==> config.mk <==
export PLATFORM = ihp-sg13g2
export DESIGN_NAME = click_decoder
export DESIGN_NICKNAME = d
export VERILOG_FILES = /design/src/rtl/click_decoder.sv
export SDC_FILE = /design/constraint.sdc
export NUM_CORES = 1
export LEC_CHECK = 0
export BUFFER_PORTS_ARGS = -buffer_cell sg13g2_buf_2
export CORE_AREA = 20 20 83 86
export DETAILED_ROUTE_END_ITERATION = 10
export DIE_AREA = 0 0 103 106
export PLACE_DENSITY = 0.4
export SKIP_LAST_GASP = 1
export SLEW_MARGIN = 0
export SYNTH_ARGS = -nofsm -noshare
export SYNTH_HDL_FRONTEND = slang
export SYNTH_SLANG_ARGS = --single-unit
==> constraint.sdc <==
create_clock -name clk -period 1.14 [get_ports clk]
set_input_delay 0 -clock clk [delete_from_list [all_inputs] [get_ports clk]]
set_output_delay 0 -clock clk [all_outputs]
set_load 0.05 [all_outputs]
==> src/rtl/click_decoder.sv <==
// Groups debounced press pulses that fall inside an inactivity window into a single click event.
// Optional CLICK_DECODER_STATS_EN adds accepted-event and dropped-event counters.
module click_decoder #(
   parameter int WINDOW_CYCLES = 20,
   parameter int MAX_CLICKS    = 3,
   parameter int TIMER_W       = $clog2(WINDOW_CYCLES),
   parameter int CLICK_W       = $clog2(MAX_CLICKS + 1)
) (
   input  logic               clk,
   input  logic               rst,
   input  logic               press_pulse,
   input  logic               event_ready,
   output logic               event_valid,
   output logic [CLICK_W-1:0] event_clicks,
   output logic               overrun
`ifdef CLICK_DECODER_STATS_EN
   ,
   output logic [7:0]         event_total,
   output logic [7:0]         drop_total
`endif
);

   typedef enum logic {IDLE, COUNTING} state_t;

   localparam logic [TIMER_W-1:0] TIMER_LAST = TIMER_W'(WINDOW_CYCLES - 1);
   localparam logic [CLICK_W-1:0] COUNT_LAST = CLICK_W'(MAX_CLICKS - 1);
   localparam logic [CLICK_W-1:0] COUNT_MAX  = CLICK_W'(MAX_CLICKS);

   state_t             state, state_nxt;
   logic [CLICK_W-1:0] count, count_nxt, emit_clicks;
   logic [TIMER_W-1:0] timer, timer_nxt;
   logic               emit, accept, load, drop;

   always_ff @(posedge clk or negedge rst) begin
      if (!rst) begin
         state <= IDLE;
         count <= '0;
         timer <= '0;
      end else begin
         state <= state_nxt;
         count <= count_nxt;
         timer <= timer_nxt;
      end
   end

   // A press always beats window expiry: it is counted and restarts the timer.
   always_comb begin
      state_nxt   = state;
      count_nxt   = count;
      timer_nxt   = timer;
      emit        = 1'b0;
      emit_clicks = count;
      case (state)
         IDLE: begin
            if (press_pulse) begin
               count_nxt = CLICK_W'(1);
               timer_nxt = '0;
               state_nxt = COUNTING;
            end
         end
         COUNTING: begin
            if (press_pulse) begin
               timer_nxt = '0;
               if (count == COUNT_LAST) begin
                  emit        = 1'b1;
                  emit_clicks = COUNT_MAX;
                  count_nxt   = '0;
                  state_nxt   = IDLE;
               end else begin
                  count_nxt = count + CLICK_W'(1);
               end
            end else if (timer == TIMER_LAST) begin
               emit        = 1'b1;
               emit_clicks = count;
               count_nxt   = '0;
               timer_nxt   = '0;
               state_nxt   = IDLE;
            end else begin
               timer_nxt = timer + TIMER_W'(1);
            end
         end
      endcase
   end

   // The output register never back-pressures the counter; a blocked emit is dropped.
   always_comb begin
      accept = event_valid & event_ready;
      load   = emit & (~event_valid | event_ready);
      drop   = emit & event_valid & ~event_ready;
   end

   always_ff @(posedge clk or negedge rst) begin
      if (!rst) begin
         event_valid  <= 1'b0;
         event_clicks <= '0;
         overrun      <= 1'b0;
      end else begin
         overrun <= drop;
         if (load) begin
            event_valid  <= 1'b1;
            event_clicks <= emit_clicks;
         end else if (accept) begin
            event_valid <= 1'b0;
         end
      end
   end

`ifdef CLICK_DECODER_STATS_EN
   always_ff @(posedge clk or negedge rst) begin
      if (!rst) begin
         event_total <= '0;
         drop_total  <= '0;
      end else begin
         if (accept) event_total <= event_total + 8'd1;
         if (drop && drop_total != 8'hFF) drop_total <= drop_total + 8'd1;
      end
   end
`endif

endmodule
==> impl_metrics.yaml, run 1 <==
logic_synthesis:
  post-synth-top-area-cell: "sg13g2_dfrbpq_1"
  synth_ff_type: "sg13g2_dfrbpq_1"
  post-synth-top-count-cell: "sg13g2_dfrbpq_1"
  post_synth_main_area_contributors: "sg13g2_dfrbpq_1 (57%), sg13g2_nand2_1 (4.9%), sg13g2_nor2_1 (4.9%), sg13g2_a21oi_1 (3.5%), sg13g2_nand2b_1 (3.5%)"
  syn-cell-area_um2: 1040
  ys_seq_elements: 12
  post-synth-top-area-fraction_pct: 56.6
  mapped_cells: 61
  syn-mean-instance-area_um2: 17.0
  synth_top_cells_by_count: "sg13g2_dfrbpq_1 (12), sg13g2_nand2_1 (7), sg13g2_nor2_1 (7)"
  yosysWarnings: 1
  mappedNetlistNets: 65
  seq_area_frac_synth_pct: 56.6
  synth_cell_type_count: 21
run:
  drv_cap: 0
global_route:
  grt_antenna_before_repair: 0
  first_global_vias: 446
  grt_overall_usage_pct: 2.28
  grt_overflow: 0
  global_route_wire_length_before_repair_um: 2640
  pin_count_of_the_biggest_net_entering_global_routing: 8
route:
  drt_drc_violations_left: 0
  drt_first_iter_violations: 13
  antenna_left: 0
  route.layer.metal2.wl_um: 917
  routed_vias: 409
  totalWireLength_um: 1560
  drt_first_pass_iters: 4
  post_drt_via_cell_ratio: 5.60
  wl_per_cell_um: 21.3
  wl_metal4_um: 3
  metal3RoutedLength_um: 635
worst_setup_path:
  timing.reg2reg.worst_path_depth: 4
  worst-endpoint-arrival_ps: 1030
  r2r-start: "state$_DFF_PN0_"
  worst-r2r-setup-slack_ps: 140
  worstSetupEndpointType: "flip-flop"
  critPathRequiredTime_ps: 1170
  crit_path_max_fanout: 7
  timing.critical_path.from_type: "flip-flop"
  critical_path.startpoint: "state$_DFF_PN0_"
  critical_path.reg2reg.endpoint: "event_clicks[0]$_DFFE_PN0P_"
  setup.worst_path.class: "reg2reg"
  cp-endpoint: "event_clicks[0]$_DFFE_PN0P_"
timing:
  fin_setup_tns_ps: 0
  fin_worst_skew_ps: 1.31
  worst-slew-pin-transition_ps: 238
  timing.final.max_slew_violations: 0
  max_clock_freq_ghz: 1.00
  finalWorstPathRequiredPeriod_ps: 1000
  timing.final.crit_share_pct: 87.7
  finalHoldViolations: 0
  slew-limit-headroom_pct: 90.5
  rsz_0062_raised_after_global_routing: "no"
  drv_fanout: 0
  whs_ps: 49.8
  final_setup_violating_endpoints: 0
finish:
  n_antenna_cell: 0
  sequential_cell_area_um2: 588
  finish.instance_area_um2: 1140
  multiInputGateArea_um2: 414
  filler_cell_count: 262
  synthToLayoutAreaGrowth_pct: 9.97
  fraction_of_the_core_area_covered_by_cells_at_the_end_of_the_flow_pct: 30.2
  finalNonFillerCells: 73
  ratio_of_cells_with_drive_above_1_in_the_final_layout_pct: 17.8
  finish.net_count: 79
cts:
  clk_root_buffer_cell: "sg13g2_buf_2"
  worst_skew_pair.late_latency_ps: 160
  cts-htree-levels: 1
  cts_repair_resize_count: 0
  clock_tree.buffer_depth: 2
  postCtsHoldBufs: 0
  cts_tree: "built"
  clock_sinks: 12
  post-cts-setup-buffers: 0
  clkSlewWorstSetupHoldPaths_ps: 60
  numCtsBuffers: 3
floorplanning:
  floorplan.io_pins: 8
  nWellTaps: 0
  design.core.area_um2: 3770
  design.die.area_um2: 10900
  initial_core_util_pct: 27.5
  die_w_um: 103
  std_cell_rows: 16
  floorplan.die.height_um: 106
placement:
  detailedPlacementHpwl_um: 1260
  place.port_buffers: 7
  place_area_um2: 1110
  place_inst: 70
  gpl.final_weighted_congestion: 0.458
min_path:
  hp-class: "in2async"
pwr:
  power.density_cell_area_nw_per_um2: 1030
  ir_worst_vdd_uv: 4410
  power.static_leakage_nw: 166
status:
  run_status: "completed"
-- through the flow --
| step | setup slack (ps) | power (mW) |
|---|---|---|
| after CTS | 134 | 1.19 |
| after global routing | 16.1 | 1.24 |
| after floorplan | 210 | 0.978 |
| after detailed placement | 138 | 1.06 |
| final | 140 | 1.18 |
| after global placement | 183 | 1.07 |
-- logic make-up (layout without fill, tap and decap cells) --
family / Yosys count / in the layout / synth area share, %
and+or+nand+nor: 29 / 29 / 24.8
DFF: 12 / 12 / 56.6
AOI/OAI and AO/OA: 11 / 11 / 10.8
buffers and inverters: 6 / 18 / 3.50
xor gates and xnor gates: 3 / 3 / 4.20
-- where the power goes --
group          internal, mW  switching, mW
Sequential            0.716         0.0781
Combinational         0.100          0.148
Clock                0.0526         0.0803
-- sequential cells by signal, indices dropped and copies added, names as in the netlist --
name / cells
count: 2
event_valid: 1
state: 1
timer: 5
overrun: 1
event_clicks: 2
-- layout by cell type, fill, tap and decap left out, drive strengths merged --
cell    synthesis  layout
dfrbpq         12      12
a22oi           1       1
or2             1       1
o21ai           4       4
nor4            1       1
a221oi          1       1
nand4           1       1
nor3            3       3
buf             1      13
a21oi           5       5
and2            2       2
or3             1       1
nand2b          4       4
xnor2           1       1
nor2b           1       1
nand3           1       1
nor2            7       7
inv             5       5
nand2           7       7
xor2            2       2
-- worst min-delay path by stage --
stage               slack (ps)  cells past startpoint                     endpoint  from
CTS                         50                      1         timer[2]$_DFFE_PN0P_   rst
global route                40                      1         timer[2]$_DFFE_PN0P_   rst
global placement           230                      1  event_clicks[0]$_DFFE_PN0P_   rst
detailed placement         230                      1  event_clicks[0]$_DFFE_PN0P_   rst
floorplan                  100                      0         count[0]$_DFFE_PN0P_   rst
finish                      50                      1         timer[2]$_DFFE_PN0P_   rst
-- worst max-delay path, cell delays in order, from the launching register on --
cell and delay (ps):
sg13g2_dfrbpq_1 270, sg13g2_nand3_1 140, sg13g2_nor4_2 220, sg13g2_a21oi_2 80
sg13g2_a221oi_1 160
-- metal layers --
metal / GRT usage, % / up-vias / part of all wire, %
Metal1: - / 238 / -
Metal2: 5.98 / 169 / 59
Metal3: 3.52 / 2 / 41
Metal4: 0 / 0 / 0.19
Metal5: 0 / - / 0
-- layout make-up --
class,instances,share of cell area [%]
Multi-Input combinational cell,43,36.2
Clock buffer,3,2.38
Inverter,5,2.38
Timing Repair Buffer,10,7.47
Sequential cell,12,51.5
(Power assumes the default switching activity.)
==> run 2, diff against run 1 <==
Settings changed: REMOVE_ABC_BUFFERS from default to 1.
==> impl_metrics.yaml, run 2 (same netlist as run 1, synthesis figures left out) <==
status:
  run_status: "completed"
cts:
  numCtsBuffers: 3
  postCtsHoldBufs: 0
  clk_root_buffer_cell: "sg13g2_buf_2"
  cts_tree: "built"
  post-cts-setup-buffers: 0
  cts_repair_resize_count: 0
  cts-htree-levels: 1
  worst_skew_pair.late_latency_ps: 170
  clkSlewWorstSetupHoldPaths_ps: 70
  clock_sinks: 12
  clock_tree.buffer_depth: 2
placement:
  place_ws_ps: 151
  gpl.final_weighted_congestion: 0.458
  place_inst: 70
  detailedPlacementHpwl_um: 1290
  place_area_um2: 1110
  place.port_buffers: 7
pwr:
  power_mw: 1.18
  share_comb_of_total_power_pct: 21.1
  power_switching_mw: 0.310
  power.share.sequential_pct: 67.3
  intPower_mw: 0.869
  power.density_cell_area_nw_per_um2: 1030
  sw_frac_of_total_pct: 26.3
  ir_worst_vdd_uv: 2890
  power.static_leakage_nw: 167
  clock_power_share_pct: 11.5
worst_setup_path:
  cp-endpoint: "event_clicks[0]$_DFFE_PN0P_"
  worstSetupEndpointType: "flip-flop"
  critPathBufInv: 0
  crit_chain: "nand3_1, nor4_2, a21oi_2, a221oi_1"
  setup.worst_path.class: "reg2reg"
  crit_cells: 4
  timing.reg2reg.worst_path_depth: 4
  timing.critical_path.slowest_stage_cell: "sg13g2_dfrbpq_1"
  worst-endpoint-arrival_ps: 1030
  worst-r2r-setup-slack_ps: 130
  r2r-start: "state$_DFF_PN0_"
  critical-path-top-delay-family: "simple AND/OR/NAND/NOR gates"
  critical_path.reg2reg.endpoint: "event_clicks[0]$_DFFE_PN0P_"
  timing.critical_path.from_type: "flip-flop"
  critPathMaxStageDelay_ps: 270
  critPathRequiredTime_ps: 1160
  crit_path_max_fanout: 7
  critical_path.startpoint: "state$_DFF_PN0_"
route:
  routed_vias: 422
  drt_first_iter_violations: 18
  totalWireLength_um: 1580
  drt_drc_violations_left: 0
  wl_per_cell_um: 21.7
  drt_first_pass_iters: 4
  antenna_left: 0
  post_drt_via_cell_ratio: 5.78
floorplanning:
  floorplan.die.height_um: 106
  design.die.area_um2: 10900
  die_w_um: 103
  std_cell_rows: 16
  floorplan.io_pins: 8
  initial_core_util_pct: 27.5
  design.core.area_um2: 3770
  nWellTaps: 0
timing:
  drv_fanout: 0
  timing.final.max_slew_violations: 0
  slew-limit-headroom_pct: 90.9
  postLayoutSetupSlackWorst_ps: 127
  rsz_0062_raised_after_global_routing: "no"
  fin_worst_skew_ps: 4.69
  worst-slew-pin-transition_ps: 229
  finalHoldViolations: 0
  fin_setup_tns_ps: 0
  final_setup_violating_endpoints: 0
  max_clock_freq_ghz: 0.987
  whs_ps: 44.2
  finalWorstPathRequiredPeriod_ps: 1010
  timing.final.crit_share_pct: 88.9
min_path:
  hp-class: "in2reg"
global_route:
  grt_overflow: 0
  grt_antenna_before_repair: 0
  pin_count_of_the_biggest_net_entering_global_routing: 8
  first_global_vias: 450
  grt_overall_usage_pct: 2.31
  global_route_wire_length_before_repair_um: 2660
finish:
  mostFrequentLayoutCell: "sg13g2_dfrbpq_1"
  finish.net_count: 79
  most-common-layout-cells: "sg13g2_dfrbpq_1 (12), sg13g2_buf_2 (10), sg13g2_nand2_1 (7), sg13g2_nor2_1 (7), sg13g2_inv_1 (5)"
  synthToLayoutAreaGrowth_pct: 9.97
  largest_register: "timer"
  reg_top3: "timer x5, count x2, event_clicks x2"
  finish.instance_area_um2: 1140
  ratio_of_cells_with_drive_above_1_in_the_final_layout_pct: 17.8
  finalNonFillerCells: 73
  fraction_of_the_core_area_covered_by_cells_at_the_end_of_the_flow_pct: 30.2
  n_antenna_cell: 0
  max_ffs_per_register: 5
run:
  drv_cap: 0
run 2: layout make-up:
type,count,area [µm²]
fillers,261,2630
flip-flops and latches,12,588
multi-input cells,43,414
repair buffers,10,85.3
clock buffers,3,27.2
inverters,5,27.2
run 2: power by group through the flow:
stage / logic (mW) / registers (mW) / clock network, mW
after floorplan: 0.132 / 0.844 / 0
after global placement: 0.260 / 0.805 / 0
after detailed placement: 0.251 / 0.811 / 0
after CTS: 0.255 / 0.797 / 0.138
after global routing: 0.282 / 0.808 / 0.151
final: 0.249 / 0.794 / 0.136
run 2: per-layer routing:
layer / GRT usage, % / wire length, µm
Metal2: 6.34 / 918
Metal3: 3.36 / 647
Metal4: 0 / 16
Metal5: 0 / 0
run 2: worst min-delay path by stage:
stage / from / to / slack, ps / depth (start not counted)
3_3_place_gp: rst / event_clicks[0]$_DFFE_PN0P_ / 230 / 1
2_1_floorplan: press_pulse / timer[2]$_DFFE_PN0P_ / 50 / 1
5_1_grt: rst / timer[2]$_DFFE_PN0P_ / 40 / 1
6_report: press_pulse / state$_DFF_PN0_ / 40 / 3
3_5_place_dp: rst / event_clicks[0]$_DFFE_PN0P_ / 230 / 1
4_1_cts: rst / timer[2]$_DFFE_PN0P_ / 50 / 1
run 2: worst min-delay path, delay by kind of cell:
kind,cells,cell delay (ps)
AOI/OAI and AO/OA,1,50
buffers and inverters,2,130
==> run 3, diff against run 2 <==
Settings changed: ABC_AREA from default to 1.
==> impl_metrics.yaml, run 3 <==
status:
  run_status: "completed"
cts:
  numCtsBuffers: 3
  postCtsHoldBufs: 0
  worst_skew_pair.late_latency_ps: 170
  clock_sinks: 12
  clk_root_buffer_cell: "sg13g2_buf_2"
  clock_tree.buffer_depth: 2
  clkSlewWorstSetupHoldPaths_ps: 70
  cts_tree: "built"
  cts-htree-levels: 1
  post-cts-setup-buffers: 0
  cts_repair_resize_count: 0
worst_setup_path:
  timing.reg2reg.worst_path_depth: 6
  worst-endpoint-arrival_ps: 950
  setup.worst_path.class: "reg2reg"
  crit_path_max_fanout: 7
  critPathMaxStageDelay_ps: 260
  critical_path.reg2reg.endpoint: "event_clicks[1]$_DFFE_PN0P_"
  worst-r2r-setup-slack_ps: 250
  crit_chain: "nor2b_2, nand3_1, nand2_2, nand2_2, nand2_1, nand2_1"
  worstSetupEndpointType: "flip-flop"
  timing.critical_path.slowest_stage_cell: "sg13g2_dfrbpq_1"
  r2r-start: "state$_DFF_PN0_"
  timing.critical_path.from_type: "flip-flop"
  critPathRequiredTime_ps: 1200
logic_synthesis:
  synth_ff_type: "sg13g2_dfrbpq_1"
  syn-cell-area_um2: 1020
  synth_cell_type_count: 15
  post-synth-top-area-cell: "sg13g2_dfrbpq_1"
  mapped_cells: 63
  post-synth-top-count-cell: "sg13g2_nand2_1"
  yosysWarnings: 1
  post_synth_main_area_contributors: "sg13g2_dfrbpq_1 (58%), sg13g2_nand2_1 (9.3%), sg13g2_a21oi_1 (4.4%), sg13g2_nand3_1 (4.4%), sg13g2_o21ai_1 (4.4%)"
  seq_area_frac_synth_pct: 57.7
  ys_seq_elements: 12
  post-synth-top-area-fraction_pct: 57.7
  synth_top_cells_by_count: "sg13g2_nand2_1 (13), sg13g2_dfrbpq_1 (12), sg13g2_nor2_1 (6)"
  syn-mean-instance-area_um2: 16.2
timing:
  fin_worst_skew_ps: 2.39
  drv_fanout: 0
  slew-limit-headroom_pct: 91.7
  finalHoldViolations: 0
  finalWorstPathRequiredPeriod_ps: 895
  max_clock_freq_ghz: 1.12
  whs_ps: 52.2
  final_setup_violating_endpoints: 0
  worst-slew-pin-transition_ps: 207
  fin_setup_tns_ps: 0
  timing.final.crit_share_pct: 78.5
  postLayoutSetupSlackWorst_ps: 245
  rsz_0062_raised_after_global_routing: "no"
  timing.final.max_slew_violations: 0
finish:
  most-common-layout-cells: "sg13g2_nand2_1 (13), sg13g2_dfrbpq_1 (12), sg13g2_buf_2 (10)"
  reg_top3: "timer x5, count x2, event_clicks x2"
  finish.net_count: 80
  finish.instance_area_um2: 1120
  largest_register: "timer"
  fraction_of_the_core_area_covered_by_cells_at_the_end_of_the_flow_pct: 29.6
  n_antenna_cell: 0
  synthToLayoutAreaGrowth_pct: 9.61
  max_ffs_per_register: 5
  mostFrequentLayoutCell: "sg13g2_nand2_1"
  finalNonFillerCells: 74
  ratio_of_cells_with_drive_above_1_in_the_final_layout_pct: 21.6
floorplanning:
  die_w_um: 103
  floorplan.die.height_um: 106
  nWellTaps: 0
  floorplan.io_pins: 8
  initial_core_util_pct: 27.0
  std_cell_rows: 16
  design.die.area_um2: 10900
  design.core.area_um2: 3770
global_route:
  first_global_vias: 467
  metal2_usage_pct: 5.52
  pin_count_of_the_biggest_net_entering_global_routing: 8
  metal3_usage_pct: 3.75
  global_route.usage.metal4_pct: 0
  globalRoute.busiestLayer: "Metal2"
  grt_overflow: 0
  grt_overall_usage_pct: 2.25
  global_route_wire_length_before_repair_um: 2570
  grt_antenna_before_repair: 0
route:
  routed_vias: 430
  drt_first_pass_iters: 3
  wl_per_cell_um: 21.0
  drt_drc_violations_left: 0
  totalWireLength_um: 1550
  antenna_left: 0
  drt_first_iter_violations: 23
  post_drt_via_cell_ratio: 5.81
pwr:
  power.static_leakage_nw: 166
  power_mw: 1.24
  intPower_mw: 0.898
  share_comb_of_total_power_pct: 23.4
  power.share.sequential_pct: 65.1
  power_switching_mw: 0.338
  sw_frac_of_total_pct: 27.4
  ir_worst_vdd_uv: 5500
  clock_power_share_pct: 11.5
  power.density_cell_area_nw_per_um2: 1110
placement:
  place_ws_ps: 250
  place_inst: 71
  place.port_buffers: 7
  detailedPlacementHpwl_um: 1170
  place_area_um2: 1090
  gpl.final_weighted_congestion: 0.462
run:
  drv_cap: 0
min_path:
  hp-class: "in2async"
run 3: per-layer routing:
layer | wire length, µm | vias up | share of wire (%)
Metal4 | 10 | 0 | 0.64
Metal1 | - | 238 | -
Metal2 | 758 | 188 | 49
Metal3 | 782 | 4 | 50
Metal5 | 0 | - | 0
run 3: power by group through the flow:
stage                     combinational [mW]  sequential [mW]  clock (mW)
after global routing                   0.327            0.816       0.161
final                                  0.289            0.805       0.142
after CTS                              0.293            0.805       0.150
after global placement                 0.298            0.818           0
after detailed placement               0.291            0.819           0
after floorplan                        0.153            0.873           0
run 3: worst max-delay path by stage:
stage / from / endpoint / slack, ps / depth (start not counted)
finish: state$_DFF_PN0_ / event_clicks[1]$_DFFE_PN0P_ / 250 / 6
global route: state$_DFF_PN0_ / event_clicks[1]$_DFFE_PN0P_ / 170 / 6
CTS: state$_DFF_PN0_ / event_clicks[1]$_DFFE_PN0P_ / 240 / 6
detailed placement: state$_DFF_PN0_ / event_clicks[1]$_DFFE_PN0P_ / 250 / 6
global placement: state$_DFF_PN0_ / event_clicks[1]$_DFFE_PN0P_ / 250 / 6
floorplan: state$_DFF_PN0_ / event_clicks[0]$_DFFE_PN0P_ / 360 / 6
run 3: cells by family after synthesis:
kind of cell    Yosys count  share of synthesized area, %
xor+xnor                  1                          1.42
simple gates             34                          28.3
buf+inv                   6                          3.74
flops                    12                          57.7
compound gates           10                          8.90
run 3: critical path, delay by kind of cell, from the launching register on:
family           cells  cell delay (ps)
DFF                  1              260
and+or+nand+nor      6              540
run 3: final cells by class:
type                    count  area (µm²)
fillers                   273        2660
flip-flops and latches     12         588
multi-input cells          45         394
repair buffers              8        70.8
inverters                   6        38.1
clock buffers               3        27.2
